<file path="src/rtl/fetch_pc_unit_pkg.sv">
// rtl/fetch_pc_unit_pkg.sv - shared widths and FSM state type for the fetch front end
package fetch_pc_unit_pkg;
  localparam int WORD               = 32;
  localparam int HALF_WORD          = 16;
  localparam int STALL_PIPELINE_SIG = 2;

  typedef enum logic [1:0] {
    LOAD_LO,
    LOAD_HI,
    RUN
  } fetch_state_t;
endpackage

</file>
<file path="src/rtl/fetch_pc_unit_if.sv">
// rtl/fetch_pc_unit_if.sv - loader, redirect and instruction-memory signals of the fetch unit
interface fetch_pc_unit_if;
  import fetch_pc_unit_pkg::*;

  logic                          load_byte_valid_i;
  logic [7:0]                    load_byte_i;
  logic                          load_done_i;
  logic [STALL_PIPELINE_SIG-1:0] stall_pipeline_i;
  logic                          branch_taken_i;
  logic [WORD-1:0]               branch_target_i;
  logic                          program_mem_write_en_o;
  logic [HALF_WORD-1:0]          instruction_o;
  logic [WORD-1:0]               instruction_addr_o;
  logic                          is_valid_o;
  logic                          loading_o;
  logic                          load_overflow_o;

  modport master (
    output load_byte_valid_i, load_byte_i, load_done_i, stall_pipeline_i,
           branch_taken_i, branch_target_i,
    input  program_mem_write_en_o, instruction_o, instruction_addr_o,
           is_valid_o, loading_o, load_overflow_o
  );

  modport slave (
    input  load_byte_valid_i, load_byte_i, load_done_i, stall_pipeline_i,
           branch_taken_i, branch_target_i,
    output program_mem_write_en_o, instruction_o, instruction_addr_o,
           is_valid_o, loading_o, load_overflow_o
  );
endinterface

</file>
<file path="src/rtl/fetch_pc_unit_halfword_assembler.sv">
// rtl/fetch_pc_unit_halfword_assembler.sv - pairs loader bytes into half-word writes with capacity check
module fetch_pc_unit_halfword_assembler
  import fetch_pc_unit_pkg::*;
#(
  parameter logic [WORD-1:0] RESET_PC   = 32'h0000_0000,
  parameter int              PROG_WORDS = 1024
) (
  input  logic                 clk_i,
  input  logic                 reset_i,
  input  logic [7:0]           byte_i,
  input  logic                 lo_take,
  input  logic                 hi_take,
  input  logic                 pad_take,
  output logic                 wr_en,
  output logic [HALF_WORD-1:0] wr_data,
  output logic [WORD-1:0]      wr_addr,
  output logic                 overflow
);
  localparam logic [WORD-1:0] CAPACITY = WORD'(PROG_WORDS);

  logic [7:0]      lo_q;
  logic [WORD-1:0] load_addr;
  logic [WORD-1:0] slot;
  logic            in_range;

  assign slot     = (load_addr - RESET_PC) >> 1;
  assign in_range = slot < CAPACITY;

  // Once full, load_addr stops advancing so every later write is also dropped.
  always_ff @(posedge clk_i or posedge reset_i) begin
    if (reset_i) begin
      lo_q      <= '0;
      load_addr <= RESET_PC;
      wr_en     <= 1'b0;
      wr_data   <= '0;
      wr_addr   <= RESET_PC;
      overflow  <= 1'b0;
    end else begin
      wr_en <= 1'b0;
      if (lo_take) lo_q <= byte_i;
      if (hi_take || pad_take) begin
        if (in_range) begin
          wr_en     <= 1'b1;
          wr_data   <= {(hi_take ? byte_i : 8'h00), lo_q};
          wr_addr   <= load_addr;
          load_addr <= load_addr + WORD'(2);
        end else begin
          overflow <= 1'b1;
        end
      end
    end
  end
endmodule

</file>
<file path="src/rtl/fetch_pc_unit.sv">
// rtl/fetch_pc_unit.sv - program counter and boot-time loader FSM feeding instruction memory
module fetch_pc_unit
  import fetch_pc_unit_pkg::*;
#(
  parameter logic [WORD-1:0] RESET_PC   = 32'h0000_0000,
  parameter int              PROG_WORDS = 1024
) (
  input logic            clk_i,
  input logic            reset_i,
  fetch_pc_unit_if.slave bus
);
  localparam logic [WORD-1:0] PC_ALIGN = {{(WORD-1){1'b1}}, 1'b0};

  fetch_state_t         state;
  logic [WORD-1:0]      pc;
  logic                 done_pend;
  logic                 loading_q;
  logic                 lo_take;
  logic                 hi_take;
  logic                 pad_take;
  logic                 wr_en;
  logic [HALF_WORD-1:0] wr_data;
  logic [WORD-1:0]      wr_addr;
  logic                 overflow;

  // load_done_i wins over a same-cycle byte, which is then dropped.
  assign lo_take  = (state == LOAD_LO) && bus.load_byte_valid_i && !bus.load_done_i && !done_pend;
  assign hi_take  = (state == LOAD_HI) && bus.load_byte_valid_i && !bus.load_done_i;
  assign pad_take = (state == LOAD_HI) && bus.load_done_i;

  fetch_pc_unit_halfword_assembler #(
    .RESET_PC   (RESET_PC),
    .PROG_WORDS (PROG_WORDS)
  ) u_assembler (
    .clk_i    (clk_i),
    .reset_i  (reset_i),
    .byte_i   (bus.load_byte_i),
    .lo_take  (lo_take),
    .hi_take  (hi_take),
    .pad_take (pad_take),
    .wr_en    (wr_en),
    .wr_data  (wr_data),
    .wr_addr  (wr_addr),
    .overflow (overflow)
  );

  // An odd image parks in LOAD_LO for one cycle so the pad write lands before RUN.
  always_ff @(posedge clk_i or posedge reset_i) begin
    if (reset_i) begin
      state     <= LOAD_LO;
      pc        <= RESET_PC;
      done_pend <= 1'b0;
      loading_q <= 1'b1;
    end else begin
      case (state)
        LOAD_LO: begin
          if (bus.load_done_i || done_pend) begin
            state     <= RUN;
            loading_q <= 1'b0;
            done_pend <= 1'b0;
            pc        <= RESET_PC;
          end else if (bus.load_byte_valid_i) begin
            state <= LOAD_HI;
          end
        end
        LOAD_HI: begin
          if (bus.load_done_i) begin
            state     <= LOAD_LO;
            done_pend <= 1'b1;
          end else if (bus.load_byte_valid_i) begin
            state <= LOAD_LO;
          end
        end
        RUN: begin
          if (bus.branch_taken_i) begin
            pc <= bus.branch_target_i & PC_ALIGN;
          end else if (bus.stall_pipeline_i == '0) begin
            pc <= pc + WORD'(2);
          end
        end
        default: state <= LOAD_LO;
      endcase
    end
  end

  assign bus.program_mem_write_en_o = wr_en;
  assign bus.instruction_o          = wr_data;
  assign bus.instruction_addr_o     = (state == RUN) ? pc : wr_addr;
  assign bus.is_valid_o             = (state == RUN) && !bus.branch_taken_i;
  assign bus.loading_o              = loading_q;
  assign bus.load_overflow_o        = overflow;
endmodule
</file>
<file path="src/flat_wrapper.sv">
// flat-port wrapper written by rule: the top's interface ports become plain ports
module fetch_pc_unit_flat import fetch_pc_unit_pkg::*;
#(
  parameter logic [WORD-1:0] RESET_PC   = 32'h0000_0000,
  parameter int              PROG_WORDS = 1024
)
  (clk_i, reset_i, bus_load_byte_valid_i, bus_load_byte_i, bus_load_done_i, bus_stall_pipeline_i, bus_branch_taken_i, bus_branch_target_i, bus_program_mem_write_en_o, bus_instruction_o, bus_instruction_addr_o, bus_is_valid_o, bus_loading_o, bus_load_overflow_o);
  fetch_pc_unit_if bus_i ();
  input logic clk_i;
  input logic reset_i;
  input wire logic [$bits(bus_i.load_byte_valid_i)-1:0] bus_load_byte_valid_i;
  input wire logic [$bits(bus_i.load_byte_i)-1:0] bus_load_byte_i;
  input wire logic [$bits(bus_i.load_done_i)-1:0] bus_load_done_i;
  input wire logic [$bits(bus_i.stall_pipeline_i)-1:0] bus_stall_pipeline_i;
  input wire logic [$bits(bus_i.branch_taken_i)-1:0] bus_branch_taken_i;
  input wire logic [$bits(bus_i.branch_target_i)-1:0] bus_branch_target_i;
  output wire logic [$bits(bus_i.program_mem_write_en_o)-1:0] bus_program_mem_write_en_o;
  output wire logic [$bits(bus_i.instruction_o)-1:0] bus_instruction_o;
  output wire logic [$bits(bus_i.instruction_addr_o)-1:0] bus_instruction_addr_o;
  output wire logic [$bits(bus_i.is_valid_o)-1:0] bus_is_valid_o;
  output wire logic [$bits(bus_i.loading_o)-1:0] bus_loading_o;
  output wire logic [$bits(bus_i.load_overflow_o)-1:0] bus_load_overflow_o;
  assign bus_i.load_byte_valid_i = bus_load_byte_valid_i;
  assign bus_i.load_byte_i = bus_load_byte_i;
  assign bus_i.load_done_i = bus_load_done_i;
  assign bus_i.stall_pipeline_i = bus_stall_pipeline_i;
  assign bus_i.branch_taken_i = bus_branch_taken_i;
  assign bus_i.branch_target_i = bus_branch_target_i;
  assign bus_program_mem_write_en_o = bus_i.program_mem_write_en_o;
  assign bus_instruction_o = bus_i.instruction_o;
  assign bus_instruction_addr_o = bus_i.instruction_addr_o;
  assign bus_is_valid_o = bus_i.is_valid_o;
  assign bus_loading_o = bus_i.loading_o;
  assign bus_load_overflow_o = bus_i.load_overflow_o;
  fetch_pc_unit #(.RESET_PC(RESET_PC), .PROG_WORDS(PROG_WORDS)) u_core (.clk_i(clk_i), .reset_i(reset_i), .bus(bus_i));
endmodule
</file>
<file path="config.mk">
export PLATFORM = ihp-sg13g2
export DESIGN_NAME = fetch_pc_unit_flat
export DESIGN_NICKNAME = d
export VERILOG_FILES = /design/src/rtl/fetch_pc_unit_pkg.sv /design/src/rtl/fetch_pc_unit_if.sv /design/src/rtl/fetch_pc_unit_halfword_assembler.sv /design/src/rtl/fetch_pc_unit.sv /design/src/flat_wrapper.sv
export SDC_FILE = /design/constraint.sdc
export NUM_CORES = 1
export LEC_CHECK = 0
export BUFFER_PORTS_ARGS = -buffer_cell sg13g2_buf_2
export CORE_ASPECT_RATIO = 1.4
export CORE_MARGIN = 22
export CORE_UTILIZATION = 47
export DETAILED_ROUTE_END_ITERATION = 8
export PLACE_DENSITY = 0.79
export SLEW_MARGIN = 20
export SYNTH_ARGS = -nofsm -noshare
export SYNTH_HDL_FRONTEND = slang
export SYNTH_SLANG_ARGS = --single-unit
</file>
<file path="constraint.sdc">
create_clock -name clk_i -period 8 [get_ports clk_i]
set_input_delay 1.6 -clock clk_i [delete_from_list [all_inputs] [get_ports clk_i]]
set_output_delay 1.6 -clock clk_i [all_outputs]
set_load 0.05 [all_outputs]
</file>
<file path="ihp-sg13g2_excerpts/config.mk">
# Excerpt of ihp-sg13g2/config.mk
# The design's config.mk overrides what is set with ?=.
export DONT_USE_CELLS += \
sg13g2_lgcp_1 \
sg13g2_sighold \
sg13g2_slgcp_1 \
sg13g2_dfrbp_2
export IO_PLACER_V ?= Metal2
export IO_PLACER_H ?= Metal3
export MIN_ROUTING_LAYER    ?= Metal2
export MAX_ROUTING_LAYER    ?= Metal5
</file>
<file path="ihp-sg13g2_excerpts/tech.lef">
# Excerpt of ihp-sg13g2/lef/sg13g2_tech.lef
LAYER Metal1
  TYPE ROUTING ;
  DIRECTION HORIZONTAL ;
  PITCH 0.42 ;
  WIDTH 0.16 ;
END Metal1
LAYER Metal2
  TYPE ROUTING ;
  DIRECTION VERTICAL ;
  PITCH 0.48 ;
  WIDTH 0.20 ;
END Metal2
LAYER Metal3
  TYPE ROUTING ;
  DIRECTION HORIZONTAL ;
  PITCH 0.42 ;
  WIDTH 0.20 ;
END Metal3
LAYER Metal4
  TYPE ROUTING ;
  DIRECTION VERTICAL ;
  PITCH 0.48 ;
  WIDTH 0.20 ;
END Metal4
LAYER Metal5
  TYPE ROUTING ;
  DIRECTION HORIZONTAL ;
  PITCH 0.42 ;
  WIDTH 0.20 ;
END Metal5
# Excerpt of ihp-sg13g2/lef/sg13g2_stdcell.lef
SITE CoreSite
  CLASS CORE ;
  SIZE 0.48 BY 3.78 ;
END CoreSite
</file>
<file path="ihp-sg13g2_excerpts/setRC.tcl">
# Excerpt of ihp-sg13g2/setRC.tcl
# Resistance in kohm and capacitance in pF, per um of wire. Final timing uses extracted values instead.
set_layer_rc -layer Metal2 -resistance 2.53519E-03 -capacitance 1.69121E-04
set_layer_rc -layer Metal3 -resistance 1.54329E-03 -capacitance 1.82832E-04
set_layer_rc -layer Metal4 -resistance 6.31424E-04 -capacitance 1.66454E-04
set_layer_rc -layer Metal5 -resistance 6.84051E-04 -capacitance 8.57431E-05
set_wire_rc -signal -resistance 2.07259E-03 -capacitance 1.73072E-04
set_wire_rc -clock -resistance 2.48603E-03 -capacitance 1.44812E-04
</file>
<file path="ihp-sg13g2_excerpts/cells.lib">
/* Excerpt of the cell library that the flow read, with its values unchanged. It holds, for a
   selection of cell families, the type with the most total area after synthesis of run 1. Some
   cells of the worst setup path after layout of run 1 are included. Delay tables are given for some
   arcs of that path, cut to the rows and columns near its slews and loads. Other cells, attributes
   and tables are omitted. */
/* ihp-sg13g2/lib/sg13g2_stdcell_typ_1p20V_25C.lib */
library (sg13g2_stdcell_typ_1p20V_25C) {
  delay_model : table_lookup;
  capacitive_load_unit (1,pf);
  leakage_power_unit : "1pW";
  time_unit : "1ns";
  voltage_unit : "1V";
  nom_temperature : 25;
  nom_voltage : 1.2;
  operating_conditions (sg13g2_stdcell_typ_1p20V_25C) {
    process : 1;
    temperature : 25;
    voltage : 1.2;
  }
  lu_table_template (TIMING_DELAY_7x7ds1) {
    variable_1 : input_net_transition;
    variable_2 : total_output_net_capacitance;
  }
  cell (sg13g2_buf_1) {
    area : 7.2576;
    cell_leakage_power : 110.317;
    pin (X) {
      direction : "output";
      function : "A";
    }
    pin (A) {
      direction : "input";
      capacitance : 0.00226339;
    }
  }
  cell (sg13g2_buf_2) {
    area : 9.072;
    pin (X) {
      direction : "output";
      function : "A";
      timing () {
        related_pin : "A";
        timing_sense : positive_unate;
        timing_type : combinational;
        cell_rise (TIMING_DELAY_7x7ds1) {
          index_1 ("0.0186, 0.0966");
          index_2 ("0.001, 0.0468, 0.078, 0.1296");
          values ( \
            "0.0560683, 0.126202, 0.169967, 0.241918", \
            "0.0935084, 0.164723, 0.20844, 0.280341" \
          );
        }
        cell_fall (TIMING_DELAY_7x7ds1) {
          index_1 ("0.0186, 0.0966, 0.174");
          index_2 ("0.001, 0.0468");
          values ( \
            "0.0610477, 0.122568", \
            "0.0973287, 0.160149", \
            "0.121182, 0.185907" \
          );
        }
      }
    }
    pin (A) {
      direction : "input";
      capacitance : 0.00261926;
    }
  }
  cell (sg13g2_dfrbpq_1) {
    area : 48.9888;
    cell_leakage_power : 510.516;
    pin (Q) {
      direction : "output";
      function : "IQ";
    }
    pin (CLK) {
      direction : "input";
      capacitance : 0.00276968;
    }
    pin (D) {
      direction : "input";
      capacitance : 0.00141962;
    }
    pin (RESET_B) {
      direction : "input";
      capacitance : 0.00508666;
    }
    ff (IQ,IQN) {
      clear : "RESET_B'";
      clocked_on : "CLK";
      next_state : "D";
    }
  }
  cell (sg13g2_mux2_1) {
    area : 18.144;
    cell_leakage_power : 246.339;
    pin (X) {
      direction : "output";
      function : "(!S*A0)+(S*A1)";
    }
    pin (A0) {
      direction : "input";
      capacitance : 0.00278055;
    }
    pin (A1) {
      direction : "input";
      capacitance : 0.00288461;
    }
    pin (S) {
      direction : "input";
      capacitance : 0.00505031;
    }
  }
  cell (sg13g2_nor2_1) {
    area : 7.2576;
    pin (Y) {
      direction : "output";
      function : "!(A+B)";
      timing () {
        related_pin : "A";
        timing_sense : negative_unate;
        timing_type : combinational;
        cell_rise (TIMING_DELAY_7x7ds1) {
          index_1 ("0.0186, 0.0966");
          index_2 ("0.001, 0.0234, 0.039");
          values ( \
            "0.0419479, 0.172917, 0.262696", \
            "0.0656106, 0.20404, 0.294121" \
          );
        }
      }
    }
    pin (A) {
      direction : "input";
      capacitance : 0.00304068;
    }
    pin (B) {
      direction : "input";
      capacitance : 0.00291906;
    }
  }
  cell (sg13g2_o21ai_1) {
    area : 9.072;
    cell_leakage_power : 126.64;
    pin (Y) {
      direction : "output";
      function : "!((A1+A2)*B1)";
    }
    pin (A1) {
      direction : "input";
      capacitance : 0.00337155;
    }
    pin (A2) {
      direction : "input";
      capacitance : 0.0033406;
    }
    pin (B1) {
      direction : "input";
      capacitance : 0.00320963;
    }
  }
}
</file>
# ---- Word level (Yosys, flattened, before mapping)
# Cells that the tools add are included.
dict set report classes {
  mux 16
  addsub 2
  eq_ne 7
  order_cmp 1
  n_bitwise 2
  reduce_logical 22
}
# cell count
set ops {}
lappend ops {{32-bit 2-to-1 mux} 4}
lappend ops {{32-bit by 2-bit adder with 32-bit output (second input constant)} 2}
lappend ops {{32-bit case mux with 2 select lines} 1}
lappend ops {{31-bit by 11-bit < comparator with 1-bit output (second input constant)} 1}
lappend ops {{3-bit AND reduction} 3}
lappend ops {{2-bit 2-to-1 mux} 4}
lappend ops {{8-bit 2-to-1 mux} 1}
lappend ops {{1-bit logical AND} 7}
lappend ops {{3-bit inequality test (second input constant)} 2}
lappend ops {{2-bit case mux with 3 select lines} 1}
lappend ops {{2-bit AND reduction} 3}
lappend ops {{2-bit logical NOT} 2}
lappend ops {{1-bit 2-to-1 mux} 4}
lappend ops {{2-bit inequality test (second input constant)} 2}
lappend ops {{2-bit nonzero test} 2}
lappend ops {{1-bit logical NOT} 3}
lappend ops {{3-bit by 2-bit inequality test with 1-bit output (second input constant)} 1}
lappend ops {{2-bit by 1-bit equality test with 1-bit output (second input constant)} 1}
lappend ops {{2-bit equality test (second input constant)} 1}
lappend ops {{1-bit logical OR} 2}
lappend ops {{1-bit inverter} 2}
lappend ops {{1-bit case mux with 2 select lines} 1}
dict set report totals {
  out_inout_bits 52
  word_cells 60
  register_bits 126
  inputBits 47
}

# ---- Logic depth before layout (Yosys ltp)
# Gate-level depths: netlist of run 1.
dict set report depth {
  word_depth 5
  mapped_depth 8
  mapped_depth_nobuf 5
}

# ---- Hierarchy
# A second synthesis of run 1 with hierarchy kept.
dict set report hier_totals {
  hier_cells 580
  hier_area_um2 10620.9
}
# module area_each_um2 instances seq_area_each_um2 cells_per_inst
set by_module_without_submodules {}
lappend by_module_without_submodules {fetch_pc_unit_halfword_assembler 6007.5 1 4311.0 242}
lappend by_module_without_submodules {fetch_pc_unit 4613.4 1 1714.6 338}

# ---- Worst setup path after synthesis of run 1
# Ideal clock, no wire load.
dict set report synth_path {
  kind {input to output}
  from {in bus_branch_taken_i}
  to {out bus_is_valid_o}
  n_path_buf 2
  required_ns 6.400
  path_stages 3
  arrival_time_ns 2.233
  setup_slack_ns 4.167
  cell_sequence {buf_1 buf_1 nor2_1}
}
dict set report synth_via {
  elab_chain_cells 2
}
# item line_no
set synth_rtl {}
lappend synth_rtl {{from (decl)} flat_wrapper.sv:15} ;# input wire logic [$bits(bus_i.branch_taken_i)-1:0] bus_branch_taken_i;
lappend synth_rtl {{1-bit logical NOT} fetch_pc_unit.sv:89} ;# assign bus.is_valid_o = (state == RUN) && !bus.branch_taken_i;
lappend synth_rtl {{1-bit logical AND} fetch_pc_unit.sv:89}
lappend synth_rtl {{to (decl)} flat_wrapper.sv:20} ;# output wire logic [$bits(bus_i.is_valid_o)-1:0] bus_is_valid_o;
# Every way passes these cells.

# ---- Worst setup path in the final report of run 1
# Same ends and word-level chain as after synthesis.

# ---- The excerpt's cells in the synthesized netlist of run 1
# lib_cell count total_area_um2
set synth_cells_by_type {}
lappend synth_cells_by_type {dfrbpq_1 123 6025.6}
lappend synth_cells_by_type {mux2_1 48 870.9}
lappend synth_cells_by_type {o21ai_1 65 589.7}
lappend synth_cells_by_type {buf_1 47 341.1}
lappend synth_cells_by_type {nor2_1 27 196.0}
lappend synth_cells_by_type {buf_2 14 127.0}
lappend synth_cells_by_type {{types not in the excerpt (28)} 260 2592.2}
lappend synth_cells_by_type {{all cells} 584 10742.5}

# ---- Worst setup path after layout of run 1, arc by arc
# Loads are pin plus wire capacitance. Wire resistance can move a delay away from a plain table lookup.
dict set report layout_path_start {
  kind {input to output}
  input_arrival_ns 1.6000
}
# lib_cell pins edges input_wire_delay_ns in_slew_ns fanout output_load_pF cell_delay_ns
set layout_path_arcs {}
lappend layout_path_arcs {buf_2 {A -> X} {fall -> fall} 0.0001 0.0003 5 0.0281 0.0882}
lappend layout_path_arcs {nor2_1 {A -> Y} {fall -> rise} 0.0008 0.0545 1 0.0042 0.0720}
lappend layout_path_arcs {buf_2 {A -> X} {rise -> rise} 0.0000 0.0745 1 0.0595 0.1704}
dict set report layout_capture {
  arrival_time_ns 1.9336
  required_ns 6.4000
  setup_slack_ns 4.4664
}

==> run summary, run 1 <==
The run finished, with violations left. The final reports fail on fanout limit. Once placement finished, the instance area stood at 11,400 um2.

Ranked by total cell area, the synthesized netlist is headed by dfrbpq_1 56%, mux2_1 8.1%, o21ai_1 5.5%. The number of cells on the worst reg-to-reg path is 7. The width of the chip works out to 172 um.

Input and output buffers added on the ports amount to 96. The max-slew headroom at the worst pin is 56.9%, and the post-cts sizing count is 0. The max-fanout violation count is 1. The tightest min-delay check is of the reg2reg type.

The number of nets in the synthesized netlist is 631. The area share of the leading cell type in the synthesized netlist is 56.1%, and the leakage power total is 711 nW. In the synthesized netlist, the number of instances is 584. TritonCTS built the clock tree. The logs give 1680 uV for the peak ir drop on the vdd network and 0 ps for the sum of negative setup slack. For the final clock skew, the log shows 13.3 ps. Critical path capture point type: an output pin.

After routing the design area is 12,900 um2. The congestion estimate from routability-driven global placement came to 0.543. The clock net in this run drives a total of 123 sinks. Relative to the synthesized area, the layout overhead comes to 20.2%. The average instance area after synthesis is 18.4 um2. In this run the remaining antenna-violating nets after routing total 0.

Dividing the detail-routed wire length by the instance count gives 30.8 um. The commonest cells after synthesis are 123 x dfrbpq_1, 65 x o21ai_1, 48 x mux2_1, 47 x buf_1, 35 x nand2_1. Among the stages of the critical path, the cell type that occurs most often is buf_2. Based on the critical path, the design can be clocked at up to 283 MHz. For this design the ratio of total power to cell area is 141 nW/um2. In this run the number of cells on the critical path is 3.

For this design the total switching power over the nets is 0.330 mW. Along the worst hold path, the cell count comes to 0. Once the floorplan was initialized, standard cells occupied 47.4% of the core. The cell type with the largest total area after synthesis was dfrbpq_1.

The time the final worst path needs with I/O delays and setup is 3530 ps. Summing over every cut layer, the via total after detailed routing is 4,820. The Metal2 track demand over resource is 21.9%.

The final routed wirelength across all metal layers is 22,200 um. For the iteration-0 DRC count of the detailed router, the log shows 310. The HPWL after detailed placement is 16,800 um. The biggest cell delay along the critical path was 170 ps; the final net count was 764.

The slew at the pin closest to its max-slew limit came out at 1080 ps. Dividing the detail-routed via count by the number of cells gives 6.69. The cell type group with the largest total delay on the critical path was buffers and inverters. The floorplan step defined a die boundary enclosing 38,300 um2. The number of buffers and inverters on the critical path is 2. Global routing used 11.0% of the available Metal3 tracks. For this design, the CTS-stage hold fixing added 0 buffers. The logs give 0 for the number of max-slew violations in the final report and 0 for the total congestion overflow after global routing. The number of setup buffers added after CTS is 0. For this run, design rule violations remaining after detail routing come to 0.

The clock passes through at most 3 buffers. At the worst endpoint, the required time is 6400 ps. The cell sitting at the root of the clock tree is a buf_8.

The die is 223 um tall. The clock latency at the later pin of the worst-skew pair came out at 370 ps. The tools report the share of power burned in the clock network as 45.5%.

The total of warnings raised by yosys is 1. Along the worst path, the maximum fanout reaches 5. After filler insertion, the fill cell instance count of the layout stands at 1,161.

The CTS buffer count came out at 49. Per report_power, the sequential group accounts for 48.2% of the total. The layer flagged by global routing as most heavily used is Metal2. The final period utilization was 44.2%; the antenna diode count was 0. The tools report the data arrival time of the worst path as 1930 ps. The core region is 22,700 um2. For this design, the slowest cell found on the critical path is buf_2. Registers take 6030 um2. The number of global-route vias before repair is 4,835, and the first-pass GRT wire length is 34,100 um. The sequential element share of the synthesized area is 56.1%, and the H-tree depth reported by CTS is 5.

Setup repair after global routing left no endpoint under its margin. The synthesized flop and latch total came out at 123. The internal power of the cells totals 1.49 mW. Among all flip-flop cells after synthesis, the most frequent one is dfrbpq_1. Max capacitance violation total: 0. Global routing consumed, on the Metal4 layer, 0.593% of the routing resources. The signal on the critical path passes through buf_2 > nor2_1 > buf_2. The final-report setup violation count was 0; the power share of the combinational group was 6.3%. The tools report the sort of element at the start of the critical path as an input pin.

The logs give 0 for the number of antenna violations at the first check in global routing and 47 for the number of cell rows. The final number of hold-violating endpoints came out at 0. Type of the worst setup path: in2out. The length of the first detailed-routing pass in iterations was 5; the fraction of power spent switching nets was 18.1%. The multi-input combinational cells in the finished layout cover a total of 3950 um2. Of the cells placed in the final design, the portion with a size suffix greater than 1 is 21.1%.

Entering global routing, the biggest net connects 17 pins. By instance count, the leading cell after synthesis is dfrbpq_1. The clock input transition at the sequential cells of the worst setup and hold paths works out to 20 ps. For the netlist area before placement, the log shows 10,700 um2. The synthesized netlist contains 34 unique library cells. The flow inserted 0 tap cells. For the global-route usage over all layers, the log shows 8.03%. The tools report the I/O pin total as 99.
==> routing by layer <==
metal / up-vias / wire [um]
Metal3: 206 / 8830
Metal1: 2385 / -
Metal5: - / 1
Metal4: 2 / 1360
Metal2: 2227 / 12000
==> cells by family (layout without fill, tap and decap cells) <==
family / after synthesis / count (layout) / share of synthesized area [%]
compound gates: 102 / 102 / 9.03
xor+xnor: 12 / 12 / 1.62
buf+inv: 93 / 229 / 7.08
flops: 123 / 123 / 56.1
mux: 48 / 48 / 8.11
other cells: 1 / 1 / 0.0676
simple gates: 205 / 205 / 18.0
==> cell usage in the layout, fill, tap and decap left out, types with 17 or more instances in the layout <==
cell type  Yosys  layout
nand4_1       24      24
nor2b_1       23      23
buf_1         47      55
buf_8          5      33
nor2_1        27      27
buf_2         14      96
inv_1         24      29
o21ai_1       65      65
a21oi_1       17      17
nand3_1       23      23
nand2_1       35      35
dfrbpq_1     123     123
mux2_1        48      48
==> power groups by stage <==
stage          Sequential, mW  Clock (mW)  Combinational, mW
2_1_floorplan           0.879           0             0.0851
3_3_place_gp            0.883           0              0.112
3_5_place_dp            0.884           0              0.114
4_1_cts                 0.879       0.832              0.115
5_1_grt                 0.881       0.865              0.124
6_report                0.879       0.829              0.115
==> metrics by stage <==
| stage | util [%] | power [mW] | setup WS [ps] | hold slack, ps | std cells |
|---|---|---|---|---|---|
| after floorplan | - | 0.964 | 4090 | 249 | 584 |
| after global placement | 50.2 | 0.994 | 4460 | 200 | 666 |
| after detailed placement | 50.2 | 0.998 | 4460 | 202 | 666 |
| after CTS | 56.9 | 1.83 | 4460 | 208 | 720 |
| after global routing | 56.9 | 1.87 | 4410 | 210 | 720 |
| final | 56.9 | 1.82 | 4470 | 204 | 720 |
==> state kept, by name, summed over array words and instances (netlist names) <==
name / cells
u_core.u_assembler.wr_en: 1
u_core.u_assembler.load_addr: 31
u_core.u_assembler.wr_addr: 31
u_core.done_pend: 1
u_core.pc: 31
u_core.u_assembler.lo_q: 8
u_core.u_assembler.wr_data: 16
u_core.bus.loading_o: 1
u_core.u_assembler.overflow: 1
u_core.state: 2
==> worst register-to-register path, stage delays in order, from the launching register on <==
cell,delay (ps)
dfrbpq_1,180
nor4_2,150
nand4_1,290
nor3_1,410
buf_1,290
buf_1,230
nand4_1,170
xnor2_1,110
==> final cells by class <==
type                       count  area share (%)
timing repair buffer         151            9.83
clock buffer                  49            11.6
sequential                   123            46.7
tie                            1          0.0562
inverter                      24            1.01
clock inverter                 5           0.211
multi-input combinational    367            30.6
==> final timing paths <==
check	from	endpoint	slack, ps
setup / recovery	bus_branch_taken_i	bus_is_valid_o	4470
hold / removal	u_core.u_assembler.load_addr[30]	u_core.u_assembler.load_addr[30]	200
setup reg to reg	u_core.u_assembler.load_addr[21]	u_core.u_assembler.load_addr[4]	6050
hold reg to reg	u_core.u_assembler.load_addr[30]	u_core.u_assembler.load_addr[30]	200
max in group asynchronous	reset_i	u_core.u_assembler.wr_addr[20]	5400
min in group asynchronous	reset_i	u_core.pc[17]	1560
(Power assumes the default switching activity.)
==> run 2: changes to the inputs <==
--- a/config.mk
+++ b/config.mk
@@ -5,6 +5,7 @@
 export SDC_FILE = /design/constraint.sdc
 export NUM_CORES = 1
 export LEC_CHECK = 0
+export ABC_AREA = 1
 export BUFFER_PORTS_ARGS = -buffer_cell sg13g2_buf_2
 export CORE_ASPECT_RATIO = 1.4
 export CORE_MARGIN = 22
==> constraint.sdc (replaced) <==
create_clock -name clk_i -period 3.3 [get_ports clk_i]
set_input_delay 0.66 -clock clk_i [delete_from_list [all_inputs] [get_ports clk_i]]
set_output_delay 0.66 -clock clk_i [all_outputs]
set_load 0.05 [all_outputs]
==> run 2 against run 1 <==
Sequential share of layout area grew 0.62 points; highest routed layer is now Metal4; first-iteration DRC count shrank 19%; the flow still finishes with violations (fanout limit); wire length shrank 7.8%; critical path type is now reg2reg; critical endpoint is now u_core.pc[30].
==> run summary, run 2 <==
The synthesized flop and latch total is 123 (unchanged). TritonCTS built the clock tree. The tools report the CTS buffer count as 49 (unchanged).

The die area is 37,100 um2 (-3.2%). The antenna violation net count after detailed routing was 0 (unchanged). The logs give 18,800 uV (+1000%) for the peak ir drop on the vdd network and 10,300 um2 (-4.1%) for the netlist area before placement.

The total congestion overflow after global routing is 0 (unchanged), and the area growth from synthesis to layout is 23.7%. The checks that failed: fanout limit. The average routed wire per standard cell came out at 26.0 um (-16%).

The max capacitance violation total came out at 0 (unchanged). The cell sitting at the root of the clock tree is a buf_8. The post-placement cell count was 734 (+10%). The maximum fanout encountered on the critical timing path was 6 (+1). The average instance area after synthesis is 16.4 um2 (-11%). The slew at the pin closest to its max-slew limit is 315 ps (-765 ps), and the routed via count divided by cell count is 5.93 (-11%). The worst setup path is launched from a flip-flop. The cell repeated most along the worst path is nor3_2. The run gives 31,900 um (-6.5%) as the first-pass GRT wire length.

Of all cell types, the one taking the most synthesized area is dfrbpq_1. Sorting the synthesized cells by area gives the leading types as dfrbpq_1 58%, o21ai_1 7.3%, nor2_1 5.3%. The height of the die was 219 um (-1.7%); the number of cell rows was 46 (-2.1%). Path category of the worst min-delay check: reg2reg.

The final routed wirelength across all metal layers came out at 20,500 um (-7.8%). For the final number of hold-violating endpoints, the log shows 0 (unchanged). The tools report the Metal3 wire length as 8890 um (+0.60%). The max-slew headroom at the worst pin was 87.4% (+31 points); the width of the chip was 169 um (-1.5%).

Data arrival time of the worst path: 2890 ps (+960 ps). The tools report the clock latency at the later pin of the worst-skew pair as 360 ps (about the same). Number of global-route vias before repair: 4,801 (-0.70%). Final-report setup violation count: 0 (unchanged). Post-CTS setup repair buffer count: 0 (unchanged). The largest registers in the layout are u_core.pc (31), u_core.u_assembler.load_addr (31), u_core.u_assembler.wr_addr (31). The number of max-slew violations in the final report came out at 0 (unchanged). Based on the critical path, the design can be clocked at up to 376 MHz. The post-cts sizing count was 0 (unchanged); the post-synthesis compound-gate area fraction was 10.6% (+1.6 points).

The run gives 17 (unchanged) as the pin count of the biggest net entering global routing. Cell type of the slowest stage on the worst timing path: nand3_1. H-tree depth reported by CTS: 5 (unchanged).

Type of the worst setup path: reg2reg. The detailed-route DRC error count was 0 (unchanged); the effective utilization at floorplan was 47.5% (+0.11 points). The signal on the critical path passes through nand2_2 > nor3_2 > nand4_1 > nor3_2 > nand4_1 > nor3_2 > nand4_1 > nor3_2 > nand3_1 > nor3_2 > xnor2_1 > nor2_1 > o21ai_1. The power density normalized to cell area was 497 nW/um2 (+250%); the share of post-route cells with drive strength above 1 was 19.8% (-1.3 points).

For the number of buffers on the longest clock path, the log shows 3 (unchanged). The detailed-routing wirelength on Metal2 came out at 11,100 um (-7.5%). By area, the combinational part of the netlist is dominated by simple AND/OR/NAND/NOR gates.

The detailed-route via count is 4,670 (-3.1%). The count of buffers inserted at the top-level ports came out at 96 (unchanged). The synthesized net count is 675 (+7.0%).

The post-route total power is 6.33 mW (+250%), and the simple-gate share of the synthesized area is 19.4% (+1.4 points). Leaving out fill and tap cells, the most frequent cell in the layout is dfrbpq_1. Routability-driven placement congestion ratio: 0.570 (+4.9%).

After layout, the minimum clock period comes to 2660 ps. Setup repair after global routing left no endpoint under its margin. The final net count is 832 (+8.9%), and the final period utilization is 80.7%.

Grouping stages by cell kind, the critical path spends the most delay in simple AND/OR/NAND/NOR gates. The biggest cell delay along the critical path works out to 270 ps (+100 ps). The commonest cells after synthesis are 123 x dfrbpq_1, 83 x o21ai_1, 75 x nor2_1, 71 x inv_1, 52 x nand2_1.

STA classifies the critical path endpoint as a flip-flop. The unique cell type count in the Yosys netlist is 26 (-24%). The flip-flop cell with the highest count after synthesis was dfrbpq_1. The number of tap cells inserted was 0 (unchanged). The iteration-0 DRC count of the detailed router was 250 (-19%); the antenna diode count was 0 (unchanged). The share of the synthesized netlist area taken by xor and xnor gates came out at 1.83% (+0.21 points).

The area share of the leading cell type in the synthesized netlist works out to 58.5% (+2.4 points). Routed wire length on Metal4: 476 um (-65%). The mux cell area share after synthesis is 1.94% (-6.2 points), and the filler cell count is 1,093 (-5.9%).

The library cells used most frequently in the layout, excluding fill and tap cells, are 123 x dfrbpq_1, 96 x buf_2, 83 x o21ai_1. The post-DP HPWL was 15,300 um (-9.1%); the total number of clock tree sinks was 123 (unchanged). Number of antenna violations at the first check in global routing: 0 (unchanged).

The number of buffer and inverter instances along the worst setup path came out at 0 (-2). For the required time at the worst-slack endpoint, the log shows 3530 ps (-2870 ps). The sum of negative setup slack was 0 ps (unchanged); the worst hold slack was 205 ps (+0.139 ps). The tools report the max-fanout violation count as 1 (unchanged). The clock input transition at the sequential cells of the worst setup and hold paths works out to 20 ps (about the same). The global-route usage over all layers came out at 7.58% (-0.45 points). By instance count, the leading cell after synthesis is dfrbpq_1. The I/O pin total is 99 (unchanged), and the filler-free cell count of the finished design is 788 (+9.4%). For the area of the core, the log shows 21,700 um2 (-4.3%). The tools report the final clock skew as 4.00 ps (-9.32 ps). For the total of warnings raised by yosys, the log shows 1 (unchanged).

The count of mapped cells out of synthesis is 628 (+7.5%), and the length of the first detailed-routing pass in iterations is 4 (-1). The sequential element share of the synthesized area came out at 58.5% (+2.4 points). For the number of buffers added to fix hold violations after cts, the log shows 0 (unchanged).

The run finished, with violations left. The run gives 658 nW (-7.4%) as the leakage power total.
[run 2: cell count changes in the layout (fill, tap and decap cells not counted), sizes merged, moves of 15 or more]
cell / change
inv: +50
nand2: +20
a21oi: +18
mux2: -37
nand4: -20
nand2b: +20
nor2: +48
a22oi: -15
o21ai: +18
[run 2: metal layers]
layer	GRT usage, %	vias up	share of wire [%]
Metal3	11.5	96	43
Metal2	19.6	2152	54
Metal1	-	2422	-
Metal4	0.158	0	2.3
Metal5	0	-	0
[run 2: logic make-up after synthesis]
group,after synthesis
buffers and inverters,122
DFF,123
xor gates and xnor gates,13
AOI/OAI and AO/OA,120
other,1
muxes,11
and+or+nand+nor,238
[run 2: stage by stage]
step	setup WS [ps]	utilization, %	cell area, um2
2_1_floorplan	327	-	10300
3_3_place_gp	857	51.7	11200
3_5_place_dp	665	51.7	11200
4_1_cts	646	58.7	12700
5_1_grt	258	58.7	12700
6_report	637	58.7	12700
[run 2: cell type report]
class | instances | area (um2) | share of cell area (%)
multi-input combinational | 382 | 3480 | 27.3
timing repair buffer | 154 | 1290 | 10.1
tie | 1 | 7.26 | 0.0569
inverter | 74 | 408 | 3.20
clock inverter | 5 | 27.2 | 0.214
clock buffer | 49 | 1500 | 11.8
sequential | 123 | 6030 | 47.3
[run 2: worst paths after layout]
| kind | start | end | slack, ps | depth (start not counted) |
|---|---|---|---|---|
| min reg2reg | u_core.u_assembler.load_addr[31] | u_core.u_assembler.load_addr[31] | 200 | 0 |
| max | u_core.pc[1] | u_core.pc[30] | 640 | 13 |
| max reg2reg | u_core.pc[1] | u_core.pc[30] | 640 | 13 |
| min | u_core.u_assembler.load_addr[31] | u_core.u_assembler.load_addr[31] | 200 | 0 |
| max in group asynchronous | reset_i | u_core.u_assembler.lo_q[6] | 1720 | 6 |
| min in group asynchronous | reset_i | u_core.pc[10] | 600 | 2 |
[run 2: power by group]
part	switching (mW)	internal, mW	total, mW
Sequential	0.149	2.50	2.65
Clock	0.567	1.44	2.00
Combinational	1.20	0.478	1.68
==> run 3: changes to the inputs <==
--- a/config.mk
+++ b/config.mk
@@ -5,13 +5,13 @@
 export SDC_FILE = /design/constraint.sdc
 export NUM_CORES = 1
 export LEC_CHECK = 0
-export ABC_AREA = 1
+export ABC_AREA = 0
 export BUFFER_PORTS_ARGS = -buffer_cell sg13g2_buf_2
 export CORE_ASPECT_RATIO = 1.4
 export CORE_MARGIN = 22
 export CORE_UTILIZATION = 47
 export DETAILED_ROUTE_END_ITERATION = 8
-export PLACE_DENSITY = 0.79
+export PLACE_DENSITY = 0.81
 export SLEW_MARGIN = 20
 export SYNTH_ARGS = -nofsm -noshare
 export SYNTH_HDL_FRONTEND = slang
==> constraint.sdc (replaced) <==
create_clock -name clk_i -period 2.25 [get_ports clk_i]
set_input_delay 0.45 -clock clk_i [delete_from_list [all_inputs] [get_ports clk_i]]
set_output_delay 0.45 -clock clk_i [all_outputs]
set_load 0.05 [all_outputs]
==> run 3 against run 2 <==
The flow still finishes with violations (fanout limit); first-iteration DRC count grew 18%; via count rose by 3.5%; worst hold slack better by 1.9 ps; setup slack got worse by 380 ps; wire length rose by 8.2%; clock skew increased by 3.5 ps; clock-buffer cell count unchanged; final cell count fell by 7.2%; register-to-register slack got worse by 150 ps; sequential cell count unchanged; clock power grew 47%; global-route usage grew 0.41 points.
==> run summary, run 3 (same netlist as run 1, synthesis figures left out) <==
The run gives 22,700 um2 (+4.5%) as the area of the core. Of the available clock period, the critical path in the final layout requires 88.4%. The height of the die came out at 223 um (+1.7%). In this run the most critical hold path is launched from u_core.u_assembler.load_addr[29]. The detailed-route DRC error count came out at 0 (unchanged). The run gives 0 (unchanged) as the final number of hold-violating endpoints.

The logs give 47 (+2.2%) for the number of cell rows and 0 (unchanged) for the antenna violation net count after detailed routing. For the final clock skew, the log shows 7.49 ps (+3.49 ps). Number of tap cells inserted: 0 (unchanged). TritonCTS built the clock tree. The sum of negative setup slack is 0 ps (unchanged).

For the post-DP HPWL, the log shows 16,900 um (+11%). The flow ran to the end, but the final reports show violations. The endpoint identified for the worst register-to-register timing path is u_core.u_assembler.wr_data[5].

The worst hold path terminates at u_core.u_assembler.load_addr[29]. Path category of the worst min-delay check: reg2reg. The register-to-register setup slack was 490 ps (-150 ps); the routed via count divided by cell count was 6.61 (+12%).

Sort of element at the start of the critical path: a flip-flop. Count of buffers inserted at the top-level ports: 96 (unchanged). The tools report the final-report setup violation count as 0 (unchanged). For the peak ir drop on the vdd network, the log shows 5650 uV (-70%). Startpoint of the lowest-slack register-to-register path: u_core.u_assembler.load_addr[16]. The fraction of power spent switching nets came out at 18.1% (-12 points). The area growth from synthesis to layout was 21.0%; the time the final worst path needs with I/O delays and setup was 1990 ps. Global-route usage over all layers: 7.99% (+0.41 points). The routability-driven placement congestion ratio was 0.542 (-4.8%); the number of buffers added to fix hold violations after cts was 0 (unchanged). Total congestion overflow after global routing: 0 (unchanged). The I/O pin total was 99 (unchanged); the pin count of the biggest net entering global routing was 17 (unchanged). Setup repair after global routing left no endpoint under its margin. The detailed-route via count was 4,835 (+3.5%). Timing-limited maximum frequency: 503 MHz. The antenna diode count was 0 (unchanged); the effective utilization at floorplan was 47.4% (-0.11 points).

The run gives 80.7% (-6.7 points) as the max-slew headroom at the worst pin. The post-CTS setup repair buffer count is 0 (unchanged). The number of max-slew violations in the final report came out at 0 (unchanged). The most common cell after layout, fill and taps aside was dfrbpq_1. The final reports fail on fanout limit.

The logs give 6.3% (-20 points) for the power share of the combinational group and 48.2% (+6.4 points) for the sequential power share. The logs give 0 (unchanged) for the number of antenna violations at the first check in global routing and 677 (-7.8%) for the post-placement cell count. The number of cells traversed by the worst hold path is 0 (unchanged). Share of power burned in the clock network: 45.4% (+14 points). The run gives 0 (unchanged) as the max capacitance violation total. The tools report the length of the first detailed-routing pass in iterations as 5 (+1). The data arrival time of the worst path is 1540 ps (-1350 ps), and the maximum fanout encountered on the critical timing path is 8 (+2). The top cell types in the final layout, fill and taps aside, are 123 x dfrbpq_1, 97 x buf_2, 65 x o21ai_1, 65 x buf_1, 48 x mux2_1. The filler cell count came out at 1,174 (+7.4%).

Root buffer cell: buf_8. The first-pass GRT wire length came out at 33,800 um (+6.0%). The share of post-route cells with drive strength above 1 was 21.1% (+1.3 points). The total number of clock tree sinks was 123 (unchanged).

The worst setup path is captured at an output pin. The final net count is 775 (-6.9%). In the final layout, the registers with the most flip-flops are u_core.pc (31), u_core.u_assembler.load_addr (31), u_core.u_assembler.wr_addr (31). For the max-fanout violation count, the log shows 1 (unchanged).

Clock input transition at the sequential cells of the worst setup and hold paths: 20 ps (about the same). The run gives 370 ps (about the same) as the clock latency at the later pin of the worst-skew pair. The width of the chip is 172 um (+1.6%). The power density normalized to cell area was 498 nW/um2 (+0.36%); the iteration-0 DRC count of the detailed router was 296 (+18%). The tools report the filler-free cell count of the finished design as 731 (-7.2%). The slew at the pin closest to its max-slew limit was 483 ps (+168 ps); the die area was 38,300 um2 (+3.3%). The logs give 5.30 mW (+20%) for the cell internal power dissipation and 3950 um2 (+14%) for the area of the multi-input gates. The number of cell instances on the worst register-to-register path is 6 (-7), and the final routed wirelength across all metal layers is 22,100 um (+8.2%). Number of buffers on the longest clock path: 3 (unchanged).

The worst setup path is of the reg2out kind. The average routed wire per standard cell came out at 30.3 um (+17%). The CTS buffer count is 49 (unchanged), and the number of global-route vias before repair is 4,887 (+1.8%). The tools report the net switching component of the power as 1.17 mW (-39%). The leakage power total was 703 nW (+6.7%).

The post-cts sizing count was 0 (unchanged). The H-tree depth reported by CTS was 5 (unchanged). The required time at the worst-slack endpoint was 1800 ps (-1730 ps); the register cell area after layout was 6030 um2 (unchanged).
## run 3: layout make-up
type	count	share of cell area [%]
Sequential cell	123	46.4
Multi-Input combinational cell	367	30.4
Clock buffer	49	11.6
Timing Repair Buffer	162	10.4
Inverter	24	1.02
Clock inverter	5	0.209
Tie cell	1	0.0558
## run 3: how the worst max path moves through the flow
stage	slack, ps	startpoint	to	depth (start not counted)
2_1_floorplan	510	reset_i	u_core.bus.loading_o	1
3_3_place_gp	500	bus_load_done_i	u_core.u_assembler.wr_data[5]	7
3_5_place_dp	480	bus_load_done_i	u_core.u_assembler.wr_data[4]	7
4_1_cts	250	u_core.state[1]	bus_instruction_addr_o[10]	5
5_1_grt	180	u_core.state[1]	bus_instruction_addr_o[10]	5
6_report	260	u_core.state[1]	bus_instruction_addr_o[10]	5
## run 3: power by group through the flow
stage	clock network (mW)	logic (mW)	registers, mW
6_report	2.94	0.410	3.12
3_3_place_gp	0	0.399	3.14
5_1_grt	3.07	0.441	3.13
4_1_cts	2.96	0.411	3.12
3_5_place_dp	0	0.408	3.14
2_1_floorplan	0	0.302	3.11
## run 3: critical path, cell delays in order, from the launching register on
cell and delay [ps]:
dfrbpq_1 250, nor2b_1 190, buf_2 180, buf_1 190, mux2_1 210, buf_2 150
## run 3: per-layer routing
metal,global-route usage (%),wire length (um),up-vias
Metal1,-,-,2398
Metal2,21.6,11900,2230
Metal3,11.2,8910,207
Metal4,0.557,1290,0
Metal5,0,0,-
## run 3: through the flow
step                hold slack (ps)  util (%)  area, um2  total power, mW  worst slack (ps)
floorplan                       249         -      10700             3.42               513
global placement                200      50.6      11500             3.54               504
detailed placement              201      50.6      11500             3.55               479
CTS                             209      57.3      13000             6.50               249
global route                    213      57.3      13000             6.64               176
finish                          207      57.3      13000             6.48               261
